==> config.mk <==
export PLATFORM = asap7
export DESIGN_NAME = pcpi_div_ctrl
export DESIGN_NICKNAME = d
export VERILOG_FILES = /design/src/rtl/m_ext_pkg.sv /design/src/rtl/div_insn_decode.sv /design/src/rtl/pcpi_div_ctrl.sv
export SDC_FILE = /design/constraint.sdc
export NUM_CORES = 1
export LEC_CHECK = 0
export ABC_AREA = 1
export ABC_CLOCK_PERIOD_IN_PS = 450
export BUFFER_PORTS_ARGS = -buffer_cell BUFx2_ASAP7_75t_R
export CORE_MARGIN = 1
export CORE_UTILIZATION = 51
export CORNER = WC
export CTS_CLUSTER_SIZE = 24
export DETAILED_ROUTE_END_ITERATION = 10
export PLACE_DENSITY_LB_ADDON = 0.12
export SETUP_SLACK_MARGIN = 5.0
export SLEW_MARGIN = 10
export SYNTH_ARGS = -nofsm -noshare
export SYNTH_HDL_FRONTEND = slang
export SYNTH_SLANG_ARGS = --single-unit
==> constraint.sdc <==
# times in ps, capacitances in fF
create_clock -name clk -period 450 [get_ports clk]
set_input_delay 22.5 -clock clk [delete_from_list [all_inputs] [get_ports clk]]
set_output_delay 22.5 -clock clk [all_outputs]
set_load 1 [all_outputs]
==> src/rtl/m_ext_pkg.sv <==
// Shared constants and types for the M-extension PCPI divide sequencer.
package m_ext_pkg;

   localparam logic [6:0] OPC_OP     = 7'b0110011;
   localparam logic [6:0] F7_MULDIV  = 7'b0000001;

   typedef enum logic [2:0] {
      F3_DIV  = 3'b100,
      F3_DIVU = 3'b101,
      F3_REM  = 3'b110,
      F3_REMU = 3'b111
   } div_funct3_e;

   typedef enum logic [1:0] {
      IDLE  = 2'd0,
      BUSY  = 2'd1,
      RESP  = 2'd2,
      DRAIN = 2'd3
   } div_ctrl_state_e;

   typedef struct packed {
      logic hit;
      logic is_unsigned;
      logic is_rem;
   } div_decode_t;

endpackage

==> src/rtl/div_insn_decode.sv <==
// Combinational decode of DIV/DIVU/REM/REMU from a 32-bit instruction word.
module div_insn_decode
   import m_ext_pkg::*;
(
   input  logic [31:0] insn,
   output div_decode_t dec
);

   // Register-number fields play no part in the decode.
   logic unused_insn_bits;
   assign unused_insn_bits = ^{insn[24:15], insn[11:7]};

   always_comb begin
      dec.hit         = (insn[6:0] == OPC_OP) && (insn[31:25] == F7_MULDIV) && insn[14];
      dec.is_unsigned = insn[12];
      dec.is_rem      = insn[13];
   end

endmodule

==> src/rtl/pcpi_div_ctrl.sv <==
// PCPI sequencer for the shared serial divider: decode, operand capture, start/done handshake.
// Optional one-entry result cache enabled by defining DIV_RESULT_CACHE_EN.
module pcpi_div_ctrl
   import m_ext_pkg::*;
#(
   parameter int WIDTH = 32
) (
   input  logic             clk,
   input  logic             resetn,
   input  logic             pcpi_valid,
   input  logic [31:0]      pcpi_insn,
   input  logic [WIDTH-1:0] pcpi_rs1,
   input  logic [WIDTH-1:0] pcpi_rs2,
   output logic             pcpi_wr,
   output logic [WIDTH-1:0] pcpi_rd,
   output logic             pcpi_wait,
   output logic             pcpi_ready,
   output logic             div_start,
   output logic             div_unsigned,
   output logic [WIDTH-1:0] div_a,
   output logic [WIDTH-1:0] div_b,
   input  logic [WIDTH-1:0] div_q,
   input  logic [WIDTH-1:0] div_r,
   input  logic             div_done
);

   div_ctrl_state_e  state;
   div_decode_t      dec;
   logic             wait_q;
   logic             rem_q;
   logic             uns_q;
   logic [WIDTH-1:0] a_q;
   logic [WIDTH-1:0] b_q;
   logic [WIDTH-1:0] rd_q;
   logic             cache_hit;
   logic [WIDTH-1:0] cache_res;

   div_insn_decode u_decode (
      .insn (pcpi_insn),
      .dec  (dec)
   );

`ifdef DIV_RESULT_CACHE_EN
   logic             c_valid;
   logic             c_uns;
   logic [WIDTH-1:0] c_a;
   logic [WIDTH-1:0] c_b;
   logic [WIDTH-1:0] c_q;
   logic [WIDTH-1:0] c_r;

   assign cache_hit = c_valid && (pcpi_rs1 == c_a) && (pcpi_rs2 == c_b) && (dec.is_unsigned == c_uns);
   assign cache_res = dec.is_rem ? c_r : c_q;

   // NOTE: the cache data is reset along with its valid bit so that a post-reset
   // state is fully defined; only valid actually gates use of the entry.
   always_ff @(posedge clk or negedge resetn) begin
      if (!resetn) begin
         c_valid <= 1'b0;
         c_uns   <= 1'b0;
         c_a     <= '0;
         c_b     <= '0;
         c_q     <= '0;
         c_r     <= '0;
      end else if (state == BUSY && div_done) begin
         c_valid <= 1'b1;
         c_uns   <= uns_q;
         c_a     <= a_q;
         c_b     <= b_q;
         c_q     <= div_q;
         c_r     <= div_r;
      end
   end
`else
   assign cache_hit = 1'b0;
   assign cache_res = '0;
`endif

   // NOTE: all state updates use non-blocking assignments so every register samples
   // the values from before this edge, independent of statement order.
   always_ff @(posedge clk or negedge resetn) begin
      if (!resetn) begin
         state  <= IDLE;
         wait_q <= 1'b0;
         rem_q  <= 1'b0;
         uns_q  <= 1'b0;
         a_q    <= '0;
         b_q    <= '0;
         rd_q   <= '0;
      end else begin
         case (state)
            IDLE: begin
               if (pcpi_valid && dec.hit) begin
                  a_q   <= pcpi_rs1;
                  b_q   <= pcpi_rs2;
                  uns_q <= dec.is_unsigned;
                  rem_q <= dec.is_rem;
                  if (cache_hit) begin
                     rd_q  <= cache_res;
                     state <= RESP;
                  end else begin
                     wait_q <= 1'b1;
                     state  <= BUSY;
                  end
               end
            end
            BUSY: begin
               if (div_done) begin
                  rd_q   <= rem_q ? div_r : div_q;
                  wait_q <= 1'b0;
                  state  <= RESP;
               end
            end
            RESP: state <= DRAIN;
            // Hold off re-accepting until the divider has dropped done, so the
            // still-asserted pcpi_valid of the finished instruction is not taken again.
            DRAIN: begin
               if (!div_done) state <= IDLE;
            end
            default: state <= IDLE;
         endcase
      end
   end

   assign div_start    = (state == BUSY);
   assign pcpi_ready   = (state == RESP);
   assign pcpi_wr      = (state == RESP);
   assign pcpi_wait    = wait_q;
   assign pcpi_rd      = rd_q;
   assign div_a        = a_q;
   assign div_b        = b_q;
   assign div_unsigned = uns_q;

endmodule

; Word-level counts from Yosys, hierarchy flattened
; Cells that the tools add are included.
[classes]
n_eq_ne = 8
mux = 8
n_reduce_logical = 9
[op_table]
columns = cell, n
row1 = two-way mux 32 bit, 1
row2 = one-hot mux 2 bit (4 select lines), 1
row3 = "equality test 7 x 1 -> 1 bit, second input constant", 1
row4 = "equality test 7 x 6 -> 1 bit, second input constant", 1
row5 = two-way mux 2 bit, 3
row6 = AND reduction 3 bit, 2
row7 = "equality test 2 bit, second input constant", 2
row8 = "!= test 2 bit, second input constant", 2
row9 = AND reduction 2 bit, 2
row10 = logical AND 1 bit, 3
row11 = "equality test 2 x 1 -> 1 bit, second input constant", 1
row12 = zero test 2 bit, 1
row13 = two-way mux 1 bit, 2
row14 = "!= test 2 x 1 -> 1 bit, second input constant", 1
row15 = one-hot mux 1 bit (2 select lines), 1
row16 = nonzero test 2 bit, 1
[totals]
regBits = 101
word_cells = 32

; Longest topological paths before layout
; Gate-level depths: netlist of run 1.
[logic_depth]
word_depth = 6
ltp_mapped = 9
ltp_nobuf = 7

; Hierarchy
; A second synthesis of run 1 with hierarchy kept.
[hier_totals]
hier_cells = 640
hier_area_um2 = 84.054
[modules_own_cells]
columns = module, n_inst, cells_each, area_each_um2, seq_area_each_um2
row1 = pcpi_div_ctrl, 1, 617, 82.115, 38.287
row2 = div_insn_decode, 1, 23, 1.939, 0.000

; Worst setup path after synthesis of run 1
; No wires, ideal clock.
[synth_path]
kind = flip-flop to flip-flop
start = reg state[1]
end = reg a_q[0], in the netlist div_a[0]
arrival_ps = 332.0
t_required_ps = 414.3
path_slack_ps = 82.3
path_stages_with_launch = 8
period_less_slack_ps = 367.7
cell_sequence = DFFASRHQNx1 AND2x2 BUFx3 INVx2 BUFx6f BUFx3 OAI21x1 NAND2x2
[synth_between]
elab_chain_len = 2
[synth_lines]
columns = element, line
row1 = start: declaration, pcpi_div_ctrl.sv:27  ; div_ctrl_state_e state;
row2 = start signal: assignment, pcpi_div_ctrl.sv:82  ; state <= IDLE;
row3 = start signal: assignment, pcpi_div_ctrl.sv:99  ; state <= RESP;
row4 = start signal: assignment, pcpi_div_ctrl.sv:102  ; state <= BUSY;
row5 = zero test 2 bit, pcpi_div_ctrl.sv:90  ; case (state)
row6 = AND reduction 2 bit (no line), --
row7 = end signal: assignment, pcpi_div_ctrl.sv:93  ; a_q <= pcpi_rs1;
row8 = end: declaration, pcpi_div_ctrl.sv:32  ; logic [WIDTH-1:0] a_q;
; No other way between the ends.
; A chain may end at the register's enable or synchronous reset.

; Final worst setup path of run 1
[layout_path]
start = reg state[1]
end = reg a_q[13], in the netlist div_a[13]
; The elaborated chain is that of the path after synthesis.

==> results of run 1 <==
cell type report:
type	count	area [um2]	share of cell area
Clock inverter	2	0.190	0.00149
Inverter	109	4.83	0.0379
Sequential cell	101	38.3	0.301
Clock buffer	14	1.52	0.0119
Timing Repair Buffer	479	35.8	0.281
Tap cell	96	2.80	0.0220
Tie cell	101	4.42	0.0347
Multi-Input combinational cell	359	39.6	0.311
flip-flops by register name (all words and copies together) (netlist names):
name / flops
pcpi_rd: 32
div_a: 32
pcpi_wait: 1
div_b: 32
rem_q: 1
state: 2
div_unsigned: 1
repair_timing:
action | 4_1_cts | 5_1_grt
hold endpoints to repair | 157 | 20
hold buffers | 182 | 24
setup buffers | 0 | 0
worst min-delay path, stage by stage:
cell and delay, ps:
BUFx2 23, BUFx2 26, BUFx2 28, NAND3x1 20, NAND2x1 13
final timing paths:
path	from	endpoint	slack, ps
min in group asynchronous	resetn	div_b[15]$_DFFE_PN0P_	6
max	state[1]$_DFFE_PN0P_	div_a[13]$_DFFE_PN0P_	57
max reg2reg	state[1]$_DFFE_PN0P_	div_a[13]$_DFFE_PN0P_	57
max in group asynchronous	resetn	div_a[31]$_DFFE_PN0P_	359
min	pcpi_rs1[15]	div_a[15]$_DFFE_PN0P_	6
min reg2reg	pcpi_wait$_DFFE_PN0P_	pcpi_wait$_DFFE_PN0P_	85
metal layers:
layer / up-vias / track usage
M7: - / 0
M6: 0 / 0
M5: 0 / 0.0449
M4: 129 / 0.0442
M3: 570 / 0.249
M2: 3951 / 0.240
M1: 2884 / -
report_power, final:
| group | switching [W] | internal [W] | total, W |
|---|---|---|---|
| clock network | 0.0000674 | 0.0000484 | 0.000116 |
| registers | 0.0000251 | 0.000194 | 0.000219 |
| logic | 0.000176 | 0.000132 | 0.000309 |
cells in the final DEF (no fill, tap or decap), types with 7 or more instances in the layout:
cell and count:
BUFx6f 7, AND2x2 36, NAND2x2 21, TIEHIx1 101, BUFx4 10, NAND2x1 57, INVx1 108, NAND3x1 66
AO21x1 65, BUFx2 465, NOR2x1 44, DFFASRHQNx1 101, OAI21x1 66
cells by family after synthesis:
kind of cell	after synthesis	synth area share
XOR/XNOR	1	0.00183
other	1	0.000500
AO/OA/AOI/OAI	133	0.156
flip-flops	101	0.437
AND/OR/NAND/NOR	225	0.294
buffers and inverters	152	0.110
through the flow:
stage               power (W)  utilization  setup slack, ps  instances  hold WS [ps]
floorplan            0.000430            -             82.3        713         -5.75
global placement     0.000503        0.653             77.6       1039          61.7
detailed placement   0.000507        0.653             71.1       1039          62.5
CTS                  0.000642        0.742             63.9       1237        0.0554
global route         0.000668        0.752             45.6       1261         0.213
finish               0.000644        0.752             57.0       1261          5.51
==> metrics.md, run 1 <==
| Metric | Value |
|---|---|
| # IOs | `~270` |
| Clock root buffer | `BUFx4` |
| DR pass1 iterations | `4` |
| Rows | `48` |
| CTS tree | `done` |
| Clock-pin slew on the worst setup and hold paths | `around 44 ps` |
| CTS sink count | `101` |
| Predominant post-synthesis flop cell | `DFFASRHQNx1` |
| Ys async rst share | `1.00` |
| Synth cell count leaders | `108 x INVx1, 101 x DFFASRHQNx1, 66 x NAND3x1, 66 x OAI21x1, 65 x AO21x1` |
| Max Buffers Root-to-Sink | `2` |
| Kind of critical path | `register to register` |
| Synthesized instance count | `about 600` |
| Final hold viol count | `0` |
| Worst-path fanout max | `47` |
| Die Span X | `approximately 15 um` |
| Vias in the first global route | `7484` |
| Setup TNS | `0 ps` |
| Synth Cell Area | `approximately 90 um2` |
| Crit-path cells | `AND2x2 -> BUFx5 -> NAND3x1 -> NAND2x1` |
| Routed WL per cell | `1.78 um` |
| Die footprint | `228 um2` |
| Cell with the most instances after synthesis | `INVx1` |
| Die H | `15.1 um` |
| Post-layout nets | `1324` |
| Synth top area cells | `DFFASRHQNx1 44%, NAND3x1 12%, OAI21x1 8.8%` |
| DRC | `0` |
| Post-Route WL | `2240 um` |
| Final min period | `393 ps` |
| Final setup vio count | `0` |
| Fmax | `2540 MHz` |
| Initial core utilization | `0.517` |
| Area Overhead vs Synth | `45.5%` |
| Highest routed metal layer | `M5` |
| Final GP Congestion | `0.585` |
| Total Routing Usage GR | `0.118` |
| Rel. slew slack | `0.335` |
| CP max stage delay | `122 ps` |
| Largest net degree at the start of global routing | `58` |
| H-tree depth | `3` |
| Skew final | `~7.2 ps` |
| Input/output buffers | `roughly 250` |
| Final Instance Area | `between 100 and 150 um2` |
| WL M4 | `277 um` |
| Synth Warn # | `1` |
| Fill count | `826` |
| Worst slew pin tran | `about 210 ps` |
| Data required time at the worst endpoint | `539 ps` |
| Register area share after synthesis | `0.437` |
| M2 WL | `712 um` |
| Seq cells post-synth | `101` |
| Crit path depth | `4` |
| Worst-Skew Late Latency | `96 ps` |
| Leakage power | `1310 nW` |
| Area of placed instances | `111 um2` |
| Vias | `7534` |
| DR iter-0 viols | `137` |
| M3 routed WL | `1130 um` |
| Worst Reg-to-Reg Cells | `4` |
| Share of cells above drive strength 1 | `0.476` |
| Pwr per Cell Area | `5060 mW/mm2` |
| CP Buf/Inv Count | `1` |
| Post-DP HPWL | `1540 um` |
| Count of pins over their slew limit | `0` |
| Via density | `~6` |
| WHS Path Cells | `5` |
| Yosys cell types | `19` |
| Fin crit share | `0.873` |
| Antenna diodes | `0` |
| RSZ-0062 raised after global routing | `false` |
| Status | `finished clean` |
| Max-capacitance violation count | `0` |
| Syn avg cell area | `0.143 um2` |
| Worst Setup Start Kind | `register` |
| Maximum vdd drop | `2.85 mV` |
| Final ANT Viol Nets | `0` |
| Crit. End Element | `register` |
| Cell family with most CP delay | `simple AND/OR/NAND/NOR gates` |
| Area leader, netlist | `DFFASRHQNx1` |
| Area fraction of the dominant cell type after synthesis | `0.437` |
| Slowest stage cell on the critical path | `DFFASRHQNx1` |
| Grt total ovfl | `0` |
| CTS Buf Count | `9` |
| CP arrival | `482 ps` |
| Core Area | `169 um2` |
| First-pass GRT wire length | `3500 um` |
| Worst hold path class | `input pin to register` |
Note: power is estimated with default switching activity, not from simulation.
==> run 2, diff against run 1 <==
- CTS_BUF_LIST: not set -> BUFx16f_ASAP7_75t_R
- PLACE_DENSITY: not set -> 0.92
- PLACE_DENSITY_LB_ADDON: 0.12 -> not set
==> metrics.md, run 2 (synthesis results as in run 1) <==
| Metric | Value |
|---|---|
| Status | `finished, violations left` |
| Failing checks | `hold timing` |
| Share of cells above drive strength 1 | `0.402 (-0.0738)` |
| Max Buffers Root-to-Sink | `2 (unchanged)` |
| Worst hold path class | `input pin to async pin` |
| Multi-input gate area | `39.6 um2 (unchanged)` |
| # IOs | `265 (unchanged)` |
| DRC | `0 (unchanged)` |
| DR iter-0 viols | `114 (-17%)` |
| Final min period | `384 ps (-9.40 ps)` |
| Routed WL per cell | `1.86 um (+4.3%)` |
| Clock-pin slew on the worst setup and hold paths | `18 ps (-27 ps)` |
| Initial core utilization | `0.517 (unchanged)` |
| Die Span X | `15.1 um (unchanged)` |
| Total Routing Usage GR | `0.112 (-0.00595)` |
| Crit-path cells | `AND2x2 -> BUFx6f -> BUFx6f -> NAND3x1 -> NAND2x1` |
| Fill count | `718 (-13%)` |
| Post-DP HPWL | `1520 um (-1.8%)` |
| Grt total ovfl | `0 (unchanged)` |
| Worst Setup Start Kind | `register` |
| Most frequent cells in the layout | `320 x BUFx2, 109 x INVx1, 101 x DFFASRHQNx1, 101 x TIEHIx1` |
| Cell family with most CP delay | `buffers and inverters` |
| Total power | `0.000707 W (+9.7%)` |
| Final GP Congestion | `0.563 (-3.7%)` |
| Input/output buffers | `249 (unchanged)` |
| Worst slew pin tran | `205 ps (-7.91 ps)` |
| Rows | `48 (unchanged)` |
| Clock root buffer | `BUFx16f` |
| Post-layout nets | `1182 (-11%)` |
| Data required time at the worst endpoint | `484 ps (-56 ps)` |
| Slowest stage cell on the critical path | `DFFASRHQNx1` |
| Rel. slew slack | `0.360 (+0.0247)` |
| Commonest non-fill, non-tap cell in the layout | `BUFx2` |
| Maximum vdd drop | `3.04 mV (+6.9%)` |
| Worst-path fanout max | `26 (-45%)` |
| DR pass1 iterations | `4 (unchanged)` |
| CTS Buf Count | `9 (unchanged)` |
| Post-Route WL | `2080 um (-7.4%)` |
| Kind of critical path | `register to register` |
| CTS sink count | `101 (unchanged)` |
| Vias in the first global route | `6671 (-11%)` |
| Via density | `6.09 (+1.9%)` |
| Seq. cell area | `38.3 um2 (unchanged)` |
| Skew final | `4.91 ps (-2.27 ps)` |
| Largest net degree at the start of global routing | `55 (-5.2%)` |
| H-tree depth | `3 (unchanged)` |
| CP max stage delay | `107 ps (-15 ps)` |
| Final setup vio count | `0 (unchanged)` |
| Hold slack | `-3.66 ps (-9.17 ps)` |
| Crit. End Element | `register` |
| Count of pins over their slew limit | `0 (unchanged)` |
| RSZ-0062 raised after global routing | `false` |
| CTS tree | `done` |
| Pwr per Cell Area | `5950 mW/mm2 (+18%)` |
| CP arrival | `417 ps (-65 ps)` |
| Die footprint | `228 um2 (unchanged)` |
| Setup TNS | `0 ps (unchanged)` |
| Die H | `15.1 um (unchanged)` |
| Final ANT Viol Nets | `0 (unchanged)` |
| CP Buf/Inv Count | `2 (+1)` |
| Final hold viol count | `2 (+2)` |
| Worst-Skew Late Latency | `66 ps (-30 ps)` |
| CTS resizes | `0` |
| Fmax | `2610 MHz (+2.5%)` |
| Antenna diodes | `0 (unchanged)` |
| Max-capacitance violation count | `0 (unchanged)` |
| Fin crit share | `0.852 (-0.0209)` |
| Leakage power | `1230 nW (-6.4%)` |
| First-pass GRT wire length | `3280 um (-6.2%)` |
| Core Area | `169 um2 (unchanged)` |
| Most used cell, CP | `BUFx6f` |
| Area Overhead vs Synth | `35.8%` |
| Vias | `6813 (-9.6%)` |
## run 2: changes by cell type in the layout (fill, tap and decap cells not counted), sizes merged
cell  delta
BUF    -147
INV      +5
## run 2: final cells by class
class,count,area share
multi-input cells,359,0.333
flip-flops and latches,101,0.322
repair buffers,337,0.216
inverters,109,0.0407
tie cells,101,0.0372
clock buffers,9,0.0243
well taps,96,0.0236
clock inverters,7,0.00380
## run 2: worst paths after layout
kind	cells after the start	end	from	slack (ps)
min	1	pcpi_rd[8]$_DFFE_PN0P_	resetn	-4
max reg2reg	5	div_a[30]$_DFFE_PN0P_	state[1]$_DFFE_PN0P_	66
min in group clk	3	pcpi_rd[28]$_DFFE_PN0P_	div_r[28]	12
max	5	div_a[30]$_DFFE_PN0P_	state[1]$_DFFE_PN0P_	66
min reg2reg	1	pcpi_wait$_DFFE_PN0P_	pcpi_wait$_DFFE_PN0P_	85
max in group asynchronous	2	div_b[4]$_DFFE_PN0P_	resetn	312
## run 2: timing repair
item	in CTS	in global routing
hold endpoints to repair	67	0
hold buffers	67	0
setup buffers	0	0
## run 2: per-layer routing
layer	vias to the layer above	GRT usage	routed length, um
M2	3527	0.235	632
M1	2600	-	-
M4	131	0.0509	324
M6	0	0	0
M5	0	0.0449	129
M3	555	0.222	991
M7	-	0	0
## run 2: through the flow
stage	cell area (um2)	setup WS, ps	hold slack [ps]	util	instances
2_1_floorplan	91.9	82.3	-5.75	-	713
3_3_place_gp	111	76.6	61.8	0.653	1036
3_5_place_dp	111	74.3	62.4	0.653	1036
4_1_cts	119	68.5	1.25	0.702	1119
5_1_grt	119	59.2	3.96	0.702	1119
6_report	119	66.4	-3.66	0.702	1119
## run 2: report_power, final
| group | switching [W] | internal, W | leakage [nW] |
|---|---|---|---|
| sequential | 0.0000251 | 0.000196 | 199 |
| clock | 0.0000794 | 0.000111 | 69.7 |
| combinational | 0.000171 | 0.000123 | 960 |
| total | 0.000275 | 0.000430 | 1230 |
